**src/rtl/srl_dly_ctrl_pkg.sv**
```systemverilog
// Shared constants and types for the SRL-based programmable delay controller.
package srl_dly_ctrl_pkg;

  localparam int unsigned DLY_W     = 4;
  localparam int unsigned CNT_W     = 5;
  localparam int unsigned SRL_DEPTH = 16;

  typedef enum logic {
    ST_RUN  = 1'b0,
    ST_FILL = 1'b1
  } state_e;

endpackage

```
**src/rtl/srl_16dx1.sv**
```systemverilog
// 16-deep, 1-bit addressable shift register with clock enable (SRL16E-style).
module srl_16dx1
  import srl_dly_ctrl_pkg::*;
(
  input  logic             CLK,
  input  logic             CE,
  input  logic [DLY_W-1:0] A,
  input  logic             I,
  output logic             O
);

  logic [SRL_DEPTH-1:0] sr_q;
  logic [SRL_DEPTH-1:0] sr_d;

  always_comb begin
    sr_d = sr_q;
    if (CE) begin
      sr_d = {sr_q[SRL_DEPTH-2:0], I};
    end
  end

  // Contents are deliberately unreset; the controller's fill sequence guarantees validity.
  always_ff @(posedge CLK) begin
    sr_q <= sr_d;
  end

  assign O = sr_q[A];

endmodule

```
**src/rtl/srl_dly_ctrl.sv**
```systemverilog
// Programmable 1-bit delay line controller: loads a new tap address and
// suppresses the output until the line has refilled at the new depth.
module srl_dly_ctrl
  import srl_dly_ctrl_pkg::*;
#(
  parameter logic [DLY_W-1:0] DEF_DLY = 4'd4
) (
  input  logic             CLK,
  input  logic             RST,
  input  logic             EN,
  input  logic             DIN,
  input  logic             WR,
  input  logic [DLY_W-1:0] DLY_IN,
  output logic             DOUT,
  output logic             BUSY,
  output logic [DLY_W-1:0] DLY_CUR,
  output logic             WR_ERR
);

  localparam logic [CNT_W-1:0] CNT_RST = CNT_W'(DEF_DLY) + CNT_W'(1);

  state_e           state_q, state_d;
  logic [CNT_W-1:0] cnt_q, cnt_d;
  logic [DLY_W-1:0] dly_cur_q, dly_cur_d;
  logic             busy_q, busy_d;
  logic             wr_err_q, wr_err_d;
  logic             tap;

  srl_16dx1 u_line (
    .CLK (CLK),
    .CE  (EN),
    .A   (dly_cur_q),
    .I   (DIN),
    .O   (tap)
  );

  always_comb begin
    state_d   = state_q;
    cnt_d     = cnt_q;
    dly_cur_d = dly_cur_q;
    busy_d    = busy_q;
    wr_err_d  = 1'b0;
    case (state_q)
      ST_RUN: begin
        // Accepted regardless of EN; the WR cycle itself is not counted.
        if (WR) begin
          dly_cur_d = DLY_IN;
          cnt_d     = CNT_W'(DLY_IN) + CNT_W'(1);
          busy_d    = 1'b1;
          state_d   = ST_FILL;
        end
      end
      ST_FILL: begin
        if (WR) begin
          wr_err_d = 1'b1;
        end
        if (EN) begin
          cnt_d = cnt_q - CNT_W'(1);
          if (cnt_q == CNT_W'(1)) begin
            busy_d  = 1'b0;
            state_d = ST_RUN;
          end
        end
      end
    endcase
  end

  always_ff @(posedge CLK or posedge RST) begin
    if (RST) begin
      state_q   <= ST_FILL;
      cnt_q     <= CNT_RST;
      dly_cur_q <= DEF_DLY;
      busy_q    <= 1'b1;
      wr_err_q  <= 1'b0;
    end else begin
      state_q   <= state_d;
      cnt_q     <= cnt_d;
      dly_cur_q <= dly_cur_d;
      busy_q    <= busy_d;
      wr_err_q  <= wr_err_d;
    end
  end

  // Tap is gated so stale line contents never reach the output during a refill.
  assign DOUT    = (state_q == ST_RUN) && tap;
  assign BUSY    = busy_q;
  assign DLY_CUR = dly_cur_q;
  assign WR_ERR  = wr_err_q;

endmodule

```
**config.mk**
```make
export PLATFORM = ihp-sg13g2
export DESIGN_NAME = srl_dly_ctrl
export DESIGN_NICKNAME = d
export VERILOG_FILES = /design/src/rtl/srl_dly_ctrl_pkg.sv /design/src/rtl/srl_16dx1.sv /design/src/rtl/srl_dly_ctrl.sv
export SDC_FILE = /design/constraint.sdc
export NUM_CORES = 1
export LEC_CHECK = 0
export BUFFER_PORTS_ARGS = -buffer_cell sg13g2_buf_2
export CORE_MARGIN = 20
export CORE_UTILIZATION = 57
export DETAILED_ROUTE_END_ITERATION = 6
export GPL_TIMING_DRIVEN = 0
export PLACE_DENSITY = 0.8
export SYNTH_ARGS = -nofsm -noshare
export SYNTH_HDL_FRONTEND = slang
export SYNTH_SLANG_ARGS = --single-unit
```
**constraint.sdc**
```tcl
create_clock -name CLK -period 1.1 [get_ports CLK]
set_input_delay 0.055 -clock CLK [delete_from_list [all_inputs] [get_ports CLK]]
set_output_delay 0.055 -clock CLK [all_outputs]
set_load 0.05 [all_outputs]
```
# ---- Word-level counts from Yosys, hierarchy flattened
# Index checks and enable logic that the tools add are counted.
dict set report word_totals {
  ff_bits 28
  latchBits 0
  ram_bits 0
  mem_bits_ro 0
  in_bits 9
  out_inout_bits 7
  wordCells 32
  n_memories 0
}
dict set report classes {
  add_sub_neg 2
  mul 0
  div_mod_pow 0
  order_cmp 1
  eq_ne 4
  shift 0
  muxes 14
  bitwise_logic 1
  n_reduce_logical 4
}
# cell count
set op_table {}
lappend op_table {{$mux 5} 2}
lappend op_table {{$pmux 5 s2} 1}
lappend op_table {{$mux 1} 8}
lappend op_table {{$add 4x1->5 const B} 1}
lappend op_table {{$eq 5x1->1 const B} 1}
lappend op_table {{$lt 4x5->1 const B} 1}
lappend op_table {{$sub 5x1->5 const B} 1}
lappend op_table {{$bmux 1 s4} 1}
lappend op_table {{$ne 2x2->1 const B} 2}
lappend op_table {{$pmux 1 s2} 2}
lappend op_table {{$reduce_and 2->1} 2}
lappend op_table {{$reduce_and 3->1} 1}
lappend op_table {{$ne 2x1->1 const B} 1}
lappend op_table {{$logic_and 1x1->1} 1}
lappend op_table {{$not 1->1} 1}

# ---- Depth between registers and ports, before layout
# Gate-level depths: netlist (run 1).
dict set report depth {
  ltp_word 4
  ltp_mapped 5
  depth_no_buf 4
}

# ---- Hierarchy
# From an unflattened synthesis (run 1), not the netlist that was laid out.
dict set report unflattened {
  hier_cells 106
  area_unflattened_um2 2427.6
}
# module n_inst cells_per_inst area_per_inst_um2 seq_area_each_um2
set modules_own_cells {}
lappend modules_own_cells {srl_16dx1 1 40 1310.0 783.8}
lappend modules_own_cells {srl_dly_ctrl 1 66 1117.6 587.9}

# ---- Worst setup path before layout (run 1)
# Ideal clock, no wire load.
dict set report synth_path {
  kind {flip-flop to output port}
  start {register dly_cur_q[0] (netlist: DLY_CUR[0])}
  end {output DOUT}
  arrival_ns 1.134
  required_ns 1.045
  setup_slack_ns -0.089
  path_stages_with_launch 5
  path_buffers 0
  path_cell_list {dfrbpq_1 mux4_1 or2_1 nand4_1 a21oi_1}
}
dict set report synth_between {
  elab_chain_len 3
}
# item line
set synth_lines {}
lappend synth_lines {{from (decl)} srl_dly_ctrl.sv:24} ;# logic [DLY_W-1:0] dly_cur_q, dly_cur_d;
lappend synth_lines {{from (signal assigned)} srl_dly_ctrl.sv:78} ;# dly_cur_q <= dly_cur_d;
lappend synth_lines {{$bmux 1 s4} srl_16dx1.sv:27} ;# assign O = sr_q[A];
lappend synth_lines {{$mux 1 (implied by the code)} srl_16dx1.sv:27}
lappend synth_lines {{$logic_and 1x1->1} srl_dly_ctrl.sv:85} ;# assign DOUT = (state_q == ST_RUN) && tap;
lappend synth_lines {{to (decl)} srl_dly_ctrl.sv:14} ;# output logic DOUT,
# Every way passes these cells. The select of a mux whose other input is x is not followed.

# ---- Worst setup path in the final report (run 1)
dict set report layout_path {
  start {register dly_cur_q[2] (netlist: DLY_CUR[2])}
  end {output DOUT}
}
# The elaborated chain is that of the path after synthesis.

==> results of run 1 <==
## placed cells by master (no fill, tap or decap), drive strengths merged, types with 2 or more instances in the layout
cell type     n
dfrbpq       28
nand2        10
nor2          5
buf          31
inv           8
o21ai         6
nor2b         2
nand4         5
tiehi        16
dlygate4sd3   2
nand2b        5
mux4          2
nor3          4
a21oi         3
xnor2         4
mux2         22
nand3         2
## kinds of logic after synthesis
logic type / after synthesis / synth area share
flip-flops: 28 / 0.550
XOR/XNOR: 5 / 0.0291
buffers and inverters: 12 / 0.0582
other: 1 / 0.00291
AO/OA/AOI/OAI: 11 / 0.0437
multiplexers: 24 / 0.191
AND/OR/NAND/NOR: 35 / 0.125
## worst max path at each step
stage / slack [ps] / to / from / cells past startpoint
floorplan: 20 / DOUT / DLY_CUR[0] / 4
global placement: 150 / DOUT / DLY_CUR[0] / 5
detailed placement: -20 / DOUT / DLY_CUR[2] / 7
CTS: -70 / DOUT / DLY_CUR[2] / 6
global route: -160 / DOUT / DLY_CUR[2] / 6
finish: -70 / DOUT / DLY_CUR[2] / 6
## final cells by class
class	instances	area, um2	area share
tie	16	116	0.0398
buffer	3	78.0	0.0267
clock buffer	5	45.4	0.0155
inverter	8	43.5	0.0149
sequential	28	1380	0.471
timing repair buffer	25	279	0.0957
multi-input combinational	75	982	0.336
## stage by stage
step	TNS, ps	utilization	total power [mW]	hold WS (ps)	setup slack, ps
after floorplan	0	-	2.91	136	23.6
after global placement	0	0.688	3.12	220	149
after detailed placement	-31.2	0.698	3.18	236	-23.5
after CTS	-71.8	0.726	3.51	15.8	-71.8
after global routing	-160	0.734	3.70	2.05	-160
final	-65.5	0.734	3.51	43.1	-65.5
## state kept, by name, indices dropped and copies added (netlist names)
register	cells
state_q	1
u_line.sr_q	16
DLY_CUR	4
BUSY	1
cnt_q	5
WR_ERR	1
## routing by layer
metal	track usage	vias up
Metal2	0.142	410
Metal4	0	0
Metal5	0	-
Metal3	0.0820	7
Metal1	-	498
## where the power goes
group	internal [mW]	switching (mW)	total, mW
sequential	1.93	0.253	2.18
combinational	0.569	0.476	1.04
clock	0.0917	0.197	0.289
## repair_timing
item,in CTS,in global routing
setup endpoints to repair,2,3
hold buffers,1,1
setup buffers,2,1
resized for setup,8,2
hold endpoints to repair,1,1
pin swaps,3,2
==> impl_metrics.tcl, run 1 <==
set metrics [dict create \
    outcome "complete, but fails checks" \
    violations "negative setup slack" \
    ioPinCount 16 \
    tritoncts "built" \
    grt-ovfl-total 0 \
    cp-end-kind "output pin" \
    gp_congestion 0.488 \
    postSynthCellCount 116 \
    routed.top_layer "Metal4" \
    min_from "EN" \
    placed_cell_area_um2 2780 \
    clock.fmax_mhz 858 \
    layout.cells.non_filler 160 \
    start_kind "register" \
    wl_um 3910 \
    rows 16 \
    hpwl_um 2910 \
    numCtsBuffers 5 \
    ys_top_cells_by_count "dfrbpq_1, mux2_1, nand2_1" \
    ir_worst_vdd_mv 11.3 \
    final_layout_size_suffix_gt1_frac 0.188 \
    hold-path-cell-count 2 \
    yosysTopAreaCellShare 0.550 \
    drt.antenna.violating_nets 0 \
    power_leakage_nw 84.8 \
    dieArea_um2 11300 \
    path_cells "buf_16 -> mux2_1 -> nor3_2 -> or4_1 -> a21oi_2 -> buf_8" \
    dr_wl_metal3_um 1630 \
    syn2layout_area_growth_pct 17.1 \
    start_util 0.627 \
    rrSetupSlack_ps 60 \
    viasPerCell 5.72 \
    syn_area_per_cell_um2 21.5 \
    yosys_most_used_dff "dfrbpq_1" \
    finalHoldViolations 0 \
    finClkSkew_ps 5.97 \
    timing.rr.start "state_q" \
    ys_ff_latch 28 \
    rr_worst_depth 5 \
    die_height_um 106 \
    drv_cap 0 \
    cp_slowest_cell "dfrbpq_2" \
    cp_slowest_stage_delay_ps 240 \
    ys_top_cells_by_area "dfrbpq_1, mux2_1, mux4_1" \
    yosys.cell_types.count 25 \
    clk_latency_ps 210 \
    crit_family "simple AND/OR/NAND/NOR gates" \
    path_buf_inv 2 \
    wl_metal2_um 2200 \
    clock_sinks 28 \
    rsz0062_at_grt "true" \
    portBuffers 14 \
    fin_nets 171 \
    dr.pass1.iters 4 \
    yosys.area.top_type "dfrbpq_1" \
    clockRootBuffer "buf_2" \
    coreArea_um2 3980 \
    syn_area_um2 2490 \
    worst-endpoint-required_ps 1040 \
    clk_path_buf_depth 2 \
    dp.cells 151 \
    drv_fanout 0 \
    worstPathMaxFanout 8 \
    vias 915 \
    finalSetupViolCount 1 \
    antenna-diode-count 0 \
    die_w_um 106 \
    grt_max_degree 9 \
    r2r_end "cnt_q[3]" \
    final_cell_area_um2 2920 \
    taps 0 \
    p_per_area_nw_per_um2 1200 \
    hold_end "u_line.sr_q[12]" \
    grt_usage 0.0541 \
    drc 0 \
    antenna_found_initial 0 \
    grt_pass1_wl_um 6440 \
    report.final.slew_viol_count 0 \
    worst_slack_ps -65.5 \
    dr_wl_metal4_um 72 \
    ys_seq_area_frac 0.550 \
    cp.arrival_ps 1110 \
    worst_pin_slew_ps 257 \
    cts.reportedPaths.clkPinSlew_ps 80 \
    wire_per_inst_um 24.4 \
    grt_pass1_vias 1019 \
    drt_first_iter_violations 86 \
    synth.most_common_cell "dfrbpq_1" \
    yosysWarningCount 1 \
    worstSetupPathType "register to output pin" \
    fillerInstances 175 \
    period_share 1.06 \
    min_path_type "primary input to register" \
    cts.htree.levels 2 \
    fin_crit_ps 1170 \
    max_slew_margin 0.898 \
]
Note: power is estimated with default switching activity, not from simulation.
==> inputs of run 2 (changes only) <==
--- a/config.mk
+++ b/config.mk
@@ -5,12 +5,14 @@
 export SDC_FILE = /design/constraint.sdc
 export NUM_CORES = 1
 export LEC_CHECK = 0
+export ABC_AREA = 1
 export BUFFER_PORTS_ARGS = -buffer_cell sg13g2_buf_2
 export CORE_MARGIN = 20
-export CORE_UTILIZATION = 57
+export CORE_UTILIZATION = 58
 export DETAILED_ROUTE_END_ITERATION = 6
 export GPL_TIMING_DRIVEN = 0
-export PLACE_DENSITY = 0.8
+export PLACE_DENSITY = 0.81
 export SYNTH_ARGS = -nofsm -noshare
 export SYNTH_HDL_FRONTEND = slang
+export SYNTH_HIERARCHICAL = 1
 export SYNTH_SLANG_ARGS = --single-unit
==> run 2 against run 1 <==
- the run still ends with negative setup slack unresolved
- worst hold slack worse by 21 ps
- combinational power increased by 6%
- synthesized area is 6.0% higher
- clock power down 2%
- power fell by 7.4%
- critical path depth up 6
- design area is 5.7% higher
- non-clock buffer count up 4
- sequential power decreased by 14%
- flip-flop and latch count unchanged
- global-route usage is 0.11 points higher
==> impl_metrics.tcl, run 2 <==
set metrics [dict create \
    clockRootBuffer "buf_2" \
    clock_sinks 28 \
    ir_worst_vdd_mv 6.06 \
    ys_top_cells_by_area "dfrbpq_1, nand2_1, nand3_1" \
    cts.htree.levels 2 \
    layout_common_cells "nand2_1, dfrbpq_1, buf_2" \
    antenna_found_initial 0 \
    totalNegativeSetupSlack_ps -8.21 \
    report.final.slew_viol_count 0 \
    wl_um 4370 \
    finalSetupViolCount 1 \
    crit_end "DOUT" \
    yosys_most_used_dff "dfrbpq_1" \
    dr_wl_metal4_um 139 \
    rrSetupSlack_ps 130 \
    timing.rr.start "state_q" \
    drt.antenna.violating_nets 0 \
    comb_power_share 0.340 \
    yosys.cell_types.count 26 \
    dieArea_um2 11600 \
    layout.cells.non_filler 218 \
    worst_pin_slew_ps 232 \
    taps 0 \
    drv_fanout 0 \
    utilization 0.715 \
    power_frac_clock 0.087 \
    dp_slack_ps -153 \
    power.share.sequential 0.574 \
    syn_area_um2 2640 \
    postSynthCellCount 171 \
    startpoint "DLY_CUR[2]" \
    placed_cell_area_um2 2950 \
    yosys.area.top_type "dfrbpq_1" \
    syn2layout_area_growth_pct 16.8 \
    fillerInstances 206 \
    hpwl_um 3290 \
    worstSetupPathType "register to output pin" \
    grt_pass1_wl_um 6910 \
    portBuffers 15 \
    p_per_area_nw_per_um2 1050 \
    yosysTopAreaCellShare 0.519 \
    power_leakage_nw 95.8 \
    clock.fmax_mhz 902 \
    wire_per_inst_um 20.1 \
    syn_area_per_cell_um2 15.4 \
    min_path_type "primary input to register" \
    regArea_um2 1380 \
    rows 17 \
    internal_power_mw 2.25 \
    finClkSkew_ps 7.31 \
    power_mw 3.25 \
    cp.arrival_ps 1050 \
    finalHoldViolations 0 \
    die_height_um 107 \
    worstPathMaxFanout 8 \
    tritoncts "built" \
    ys_top_cells_by_count "nand2_1, dfrbpq_1, inv_1" \
    grt-ovfl-total 0 \
    dr_wl_metal3_um 1870 \
    drc 0 \
    p_sw_frac 0.309 \
    cts.reportedPaths.clkPinSlew_ps 70 \
    ioPinCount 16 \
    fin_nets 229 \
    coreArea_um2 4320 \
    final_layout_size_suffix_gt1_frac 0.229 \
    worst-endpoint-required_ps 1040 \
    grt_pass1_vias 1209 \
    final_cell_area_um2 3090 \
    period_share 1.01 \
    holdWs_ps 22.5 \
    numCtsBuffers 5 \
    rr_worst_depth 7 \
    die_w_um 107 \
    max_slew_margin 0.907 \
    start_kind "register" \
    vias 1216 \
    outcome "complete, but fails checks" \
    routed.top_layer "Metal4" \
    grt_usage 0.0551 \
    fin_crit_ps 1110 \
    gp_congestion 0.473 \
    cp-end-kind "output pin" \
    top_register "u_line/sr_q" \
    r2r_end "cnt_q[2]" \
    synth.most_common_cell "nand2_1" \
    switchingPower_mw 1.00 \
    largest_reg_flops 16 \
    dr.pass1.iters 4 \
    start_util 0.612 \
    ys_ff_latch 28 \
    drt_first_iter_violations 93 \
    final_common_cell "nand2_1" \
    worst_slack_ps -8.21 \
    wl_metal2_um 2360 \
    viasPerCell 5.58 \
    antenna-diode-count 0 \
    dp.cells 209 \
    multiInputGateArea_um2 1030 \
    clk_latency_ps 210 \
    rsz0062_at_grt "true" \
    drv_cap 0 \
    clk_path_buf_depth 2 \
    yosysWarningCount 4 \
    grt_max_degree 9 \
    ys_seq_area_frac 0.519 \
    violations "negative setup slack" \
]
run 2: changes by cell type after synthesis, sizes merged, moves of 6 or more:
cell,change
a21oi,+11
inv,+16
mux2,-18
nand2,+31
nand3,+17
nor2,+11
o21ai,+6
run 2: routing by layer:
metal,track usage,vias up
Metal1,-,647
Metal2,0.140,541
Metal3,0.0868,28
Metal4,0,0
Metal5,0,-
run 2: power groups by stage:
stage               Sequential [mW]  Clock, mW  Combinational (mW)
floorplan                      1.93          0               0.709
global placement               1.88          0               0.973
detailed placement             1.89          0                1.03
CTS                            1.86      0.292                1.08
global route                   1.88      0.326                1.20
finish                         1.87      0.282                1.10
run 2: cell type report:
class,count,area share
Inverter,24,0.0570
Multi-Input combinational cell,113,0.333
Sequential cell,28,0.446
Timing Repair Buffer,28,0.0994
Clock buffer,5,0.0147
Tie cell,16,0.0376
Buffer,4,0.0123
run 2: worst min path at each step:
stage	slack, ps	endpoint	cells past startpoint	start
after floorplan	140	DLY_CUR[2]	1	DLY_IN[2]
after global placement	220	DLY_CUR[2]	2	DLY_IN[2]
after detailed placement	220	DLY_CUR[2]	2	DLY_IN[2]
after CTS	20	u_line/sr_q[0]	3	DIN
after global routing	10	u_line/sr_q[0]	3	DIN
final	20	u_line/sr_q[0]	3	DIN
run 2: worst max-delay path, stage by stage, from the launching register on:
cell and delay [ps]:
dfrbpq_2 220, inv_4 40, buf_16 80, inv_16 30, nand2_2 30, nand3_1 40, nand3_1 80, nand2_1 60
nand2_2 60, nand2_2 40, nand2_2 50, inv_2 40, buf_8 80
run 2: logic make-up after synthesis:
kind of cell / count (synthesis) / share of synthesized area
AOI/OAI and AO/OA: 27 / 0.0955
muxes: 4 / 0.0275
xor gates and xnor gates: 1 / 0.00549
DFF: 28 / 0.519
and+or+nand+nor: 81 / 0.254
buffers and inverters: 29 / 0.0955
other: 1 / 0.00275
run 2: repair_timing:
action	CTS	global route
resized for setup	13	5
pin swaps	3	4
endpoints found under the hold margin	2	0
hold buffers	2	0
setup buffers	3	0
endpoints found under the setup margin	1	6
